[config.mk]
export PLATFORM = asap7
export DESIGN_NAME = ex_muldiv_sequencer
export DESIGN_NICKNAME = d
export VERILOG_FILES = /design/src/rtl/ex_muldiv_sequencer.sv
export SDC_FILE = /design/constraint.sdc
export NUM_CORES = 1
export LEC_CHECK = 0
export ABC_CLOCK_PERIOD_IN_PS = 535
export BUFFER_PORTS_ARGS = -buffer_cell BUFx4_ASAP7_75t_R
export CORE_ASPECT_RATIO = 1.4
export CORE_UTILIZATION = 25
export CORNER = BC
export CTS_BUF_LIST = BUFx8_ASAP7_75t_R BUFx16f_ASAP7_75t_R
export CTS_CLUSTER_DIAMETER = 8
export CTS_CLUSTER_SIZE = 20
export DETAILED_ROUTE_END_ITERATION = 8
export PLACE_DENSITY = 0.48
export SLEW_MARGIN = 25
export SYNTH_ARGS = -nofsm -noshare
export SYNTH_HDL_FRONTEND = slang
export SYNTH_SLANG_ARGS = --single-unit
[constraint.sdc]
# times in ps, capacitances in fF
create_clock -name clk -period 535 [get_ports clk]
set_clock_uncertainty 15 [all_clocks]
set_input_delay 53.5 -clock clk [delete_from_list [all_inputs] [get_ports clk]]
set_output_delay 53.5 -clock clk [all_outputs]
set_load 0.5 [all_outputs]
[src/rtl/ex_muldiv_sequencer.sv]
// Multi-cycle multiply/divide sequencer for the EX stage: shift-add multiplier,
// restoring divider, HI/LO ownership and the MFHI/MFLO stall.
module ex_muldiv_sequencer #(
    parameter int unsigned WIDTH = 32
) (
    input  logic             clk,
    input  logic             reset,
    input  logic             start,
    input  logic [1:0]       mdOp,
    input  logic [WIDTH-1:0] reg1,
    input  logic [WIDTH-1:0] reg2,
    input  logic             hiWrite,
    input  logic             loWrite,
    input  logic             hiloRead,
    input  logic             flush,
    output logic             busy,
    output logic             stall,
    output logic             done,
    output logic             divZero,
    output logic [WIDTH-1:0] hiOut,
    output logic [WIDTH-1:0] loOut
);

    localparam int unsigned CW = (WIDTH > 1) ? $clog2(WIDTH) : 1;

    typedef enum logic [1:0] {
        IDLE = 2'd0,
        RUN  = 2'd1,
        FIX  = 2'd2
    } state_t;

    state_t state, state_nx;

    logic [CW-1:0]      count;
    logic [WIDTH-1:0]   work_hi, work_lo, operand;
    logic               is_div, neg_a, neg_b;
    logic               accept, is_signed, sign1, sign2;
    logic [WIDTH-1:0]   abs1, abs2, addend, div_rem;
    logic [WIDTH:0]     mult_sum, div_shift;
    logic               div_ok;
    logic [2*WIDTH-1:0] prod_fixed;
    logic [WIDTH-1:0]   quot_fixed, rem_fixed;

    assign busy      = (state != IDLE);
    assign stall     = hiloRead & busy;
    assign accept    = (state == IDLE) & start & ~flush;
    assign is_signed = ~mdOp[0];
    assign sign1     = is_signed & reg1[WIDTH-1];
    assign sign2     = is_signed & reg2[WIDTH-1];
    assign abs1      = sign1 ? -reg1 : reg1;
    assign abs2      = sign2 ? -reg2 : reg2;

    // work_hi/work_lo hold {product} for multiply and {remainder, quotient} for
    // divide; operand is the multiplicand or the divisor magnitude.
    assign addend     = work_lo[0] ? operand : '0;
    assign mult_sum   = {1'b0, work_hi} + {1'b0, addend};
    assign div_shift  = {work_hi, work_lo[WIDTH-1]};
    assign div_ok     = (div_shift >= {1'b0, operand});
    assign div_rem    = div_shift[WIDTH-1:0] - operand;

    assign prod_fixed = (neg_a ^ neg_b) ? -{work_hi, work_lo} : {work_hi, work_lo};
    assign quot_fixed = (neg_a ^ neg_b) ? -work_lo : work_lo;
    assign rem_fixed  = neg_a ? -work_hi : work_hi;

    always_ff @(posedge clk or negedge reset) begin
        if (!reset) state <= IDLE;
        else        state <= state_nx;
    end

    always_comb begin
        state_nx = state;
        case (state)
            IDLE:    if (accept) state_nx = RUN;
            RUN: begin
                if (flush)                         state_nx = IDLE;
                else if (count == CW'(WIDTH - 1))  state_nx = FIX;
            end
            FIX:     state_nx = IDLE;
            default: state_nx = IDLE;
        endcase
    end

    always_ff @(posedge clk or negedge reset) begin
        if (!reset) begin
            count   <= '0;
            work_hi <= '0;
            work_lo <= '0;
            operand <= '0;
            is_div  <= 1'b0;
            neg_a   <= 1'b0;
            neg_b   <= 1'b0;
            done    <= 1'b0;
            divZero <= 1'b0;
            hiOut   <= '0;
            loOut   <= '0;
        end else begin
            done <= 1'b0;
            case (state)
                IDLE: begin
                    if (accept) begin
                        is_div  <= mdOp[1];
                        neg_a   <= sign1;
                        neg_b   <= sign2;
                        count   <= '0;
                        divZero <= mdOp[1] & (reg2 == '0);
                        work_hi <= '0;
                        if (mdOp[1]) begin
                            operand <= abs2;
                            work_lo <= abs1;
                        end else begin
                            operand <= abs1;
                            work_lo <= abs2;
                        end
                    end else begin
                        if (hiWrite) hiOut <= reg1;
                        if (loWrite) loOut <= reg1;
                    end
                end
                RUN: begin
                    if (!flush) begin
                        count <= count + 1'b1;
                        if (is_div) begin
                            work_hi <= div_ok ? div_rem : div_shift[WIDTH-1:0];
                            work_lo <= {work_lo[WIDTH-2:0], div_ok};
                        end else begin
                            {work_hi, work_lo} <= {mult_sum, work_lo[WIDTH-1:1]};
                        end
                    end
                end
                FIX: begin
                    if (!flush) begin
                        if (is_div) begin
                            hiOut <= rem_fixed;
                            loOut <= quot_fixed;
                        end else begin
                            {hiOut, loOut} <= prod_fixed;
                        end
                        done <= 1'b1;
                    end
                end
                default: ;
            endcase
        end
    end

endmodule

==> run metrics <==
adder-cell share of the synthesized area 1.74%; Die Ht 41.6 um; Worst setup endpoint work_hi[23]; Data arrival, critical path 473 ps; unrepaired setup endpoints after global routing false; Tcrit/Tclk final 82.0%; global route overflow 0; Final Cell Area 309 sq um; Hold Fails Final Rpt 0; Post-DP HPWL 7.62 mm; area share of and/or/nand/nor cells after synthesis 23.1%; I/O pin count 141; post-synthesis compound-gate area fraction 29.6%; highest net fanout along the worst path 19; Distinct cells, synth 46; Site Rows 146; WL final 9.74 mm; R2R Setup Slk 97 ps; Total Power 4.55 mW; Startpoint Class register; TritonCTS clock tree done; postcts setup bufs 0; Reg clk slew, reported paths 12 ps; clock sinks 172; critical path class reg -> reg; WP buf/inv 0; worst hold slack 4.02 ps; outcome complete, no violations; post-CTS sizing 0; actual slew at the worst max-slew pin 250 ps; CP Launch Point work_hi[13]; Clock Path Buffers 2; first-pass GRT wire length 13.5 mm; maxcap violations 0; leakage 192 nW; Mapped Avg Cell Area 0.123 sq um; critical path's slowest cell DFFASRHQNx1; Mapped Cells 2280; hold crit path type in -> async; worst r2r src work_hi[13]; Antenna Violating Nets Remaining 0; slew margin rel. 22.0%; vias per inst 8.21; CTS root buf BUFx8; R2R cell count 10; TritonRoute pass-1 iters 4; pwr/cell area 14700 nW/um^2; drt drc 0; dominant synthesized flop cell DFFASRHQNx1; maximum vdd drop 3.70 mV; CP delay by family, top simple AND/OR/NAND/NOR gates; fraction of layout cells with a size suffix above 1 41.0%; area leader, netlist DFFASRHQNx1; area of the die 1260 sq um; FILL cells 5101; Max Fclk 2.28 GHz; stages on the worst setup path 10; Initial DRC Count 501; top cells by area, synth DFFASRHQNx1, XNOR2x2, AO21x1; Placer Congestion 0.625; Post-synth ARST share 100%; post-synthesis sequential area ratio 23.3%; Die W 30.3 um; vias in the first global route 20000; H-tree depth 4; core area 1110 sq um; Final min period 438 ps; hold buffers post-CTS 1; Worst path most repeated cell AO21x1; largest family of logic cells by synthesized area compound AO/OA/AOI/OAI gates; port bufs 140; largest net degree at the start of global routing 82; ANT cells 0; Layout Nets 2541; YS warnings 1; Initial Utilization 25.1%; clock buffer count from CTS 17; Skew-Pair Late Insertion Delay 67 ps; post-synthesis xor/xnor area fraction 14.5%; CP Capture Type register; Layout area overhead 10.6%; total track usage 9.08%; Yosys top cell area share 23.3%; Routed WL per cell 3.42 um; cell area after synthesis 279 sq um; Final setup viols 0; reg2reg end work_hi[23]; Worst EP required 569 ps; Slew Limit Fails 0; cell chain of the critical path XNOR2x2, AND4x1, AND4x1, NAND2x1, AO21x1, AO21x1, NAND2x1, AND2x2, XNOR2x2, AO21x1; Final TNS setup 0 ps; Yosys reg bits 172; post-place instance area 302 sq um; Max stage delay on crit path 89 ps; via count 23400
==> per-stage QoR <==
stage / instances / utilization (%) / worst slack [ps]
detailed placement: 2810 / 27.1 / 108
global route: 2845 / 27.8 / 91.7
global placement: 2810 / 27.1 / 112
floorplan: 2451 / - / 77.2
CTS: 2843 / 27.8 / 105
finish: 2845 / 27.8 / 96.5
==> sequential cells by signal, indices dropped and copies added, names as in the netlist, 2 cells and up <==
register / flops
work_hi: 32
state: 2
work_lo: 32
operand: 32
hiOut: 32
loOut: 32
count: 5
==> area by class of cell <==
type,count,area (sq um),share of cell area [%]
clock buffer,18,5.48,1.77
clock inverter,14,1.33,0.430
inverter,179,7.84,2.54
multi-input combinational,1747,193,62.4
sequential,172,65.2,21.1
tap,366,10.7,3.46
tie,172,7.52,2.44
timing repair buffer,177,18.0,5.83
==> worst min path at each step <==
stage,startpoint,end,slack (ps),depth (start not counted)
finish,reset,operand[23],4,3
global route,reg2[30],divZero,3,3
CTS,reg2[30],divZero,2,3
global placement,divZero,divZero,24,1
floorplan,reset,count[0],22,0
detailed placement,hiOut[13],hiOut[13],25,1
==> metal layers <==
layer	routed length, um	vias to the layer above	track usage (%)
M7	14	-	0.119
M6	1	2	0
M5	305	4	2.34
M4	738	132	1.95
M3	5110	1431	20.0
M2	3570	13600	19.4
M1	-	8203	-
==> kinds of logic after synthesis <==
kind of cell	after synthesis
and+or+nand+nor	707
xor gates and xnor gates	253
buffers and inverters	360
adders and majority gates	36
other	1
DFF	172
AOI/OAI and AO/OA	751
==> Yosys cell counts, types with 6 or more instances <==
cell type and number:
NAND2x1 145, DFFASRHQNx1 172, AOI211x1 13, OR4x1 21
AND4x1 49, AO32x1 41, OR5x1 8, OAI22x1 6
MAJx2 34, OAI21x1 32, BUFx3 9, BUFx2 168
XOR2x2 32, INVx1 179, AND3x1 82, NAND3x1 6
NOR2x1 72, OA211x2 125, AND2x2 162, AOI22x1 7
AO21x1 232, OA22x2 9, AOI21x1 78, AO221x1 23
AO22x1 15, XNOR2x2 220, AND5x1 17, OR2x2 50
OA21x2 151, OR3x1 84
==> placed cells by master (no fill, tap or decap), types with 84 or more instances in the layout <==
cell type | synthesis | layout
BUFx4 | 0 | 140
OR3x1 | 84 | 84
AND2x2 | 162 | 162
NAND2x1 | 145 | 144
OA21x2 | 151 | 151
INVx1 | 179 | 180
XNOR2x2 | 220 | 220
TIEHIx1 | 1 | 172
OA211x2 | 125 | 125
DFFASRHQNx1 | 172 | 172
AO21x1 | 232 | 232
==> report_power, final <==
part	leakage (nW)	switching [mW]	total (mW)	internal [mW]
registers	20.2	0.316	0.931	0.614
clock network	6.31	0.235	0.546	0.311
logic	165	1.42	3.07	1.65
==> tightest hold or removal path, cell delays in order <==
cell,delay [ps]
BUFx2,10
BUFx2,11
BUFx4,32
(Power assumes the default switching activity.)
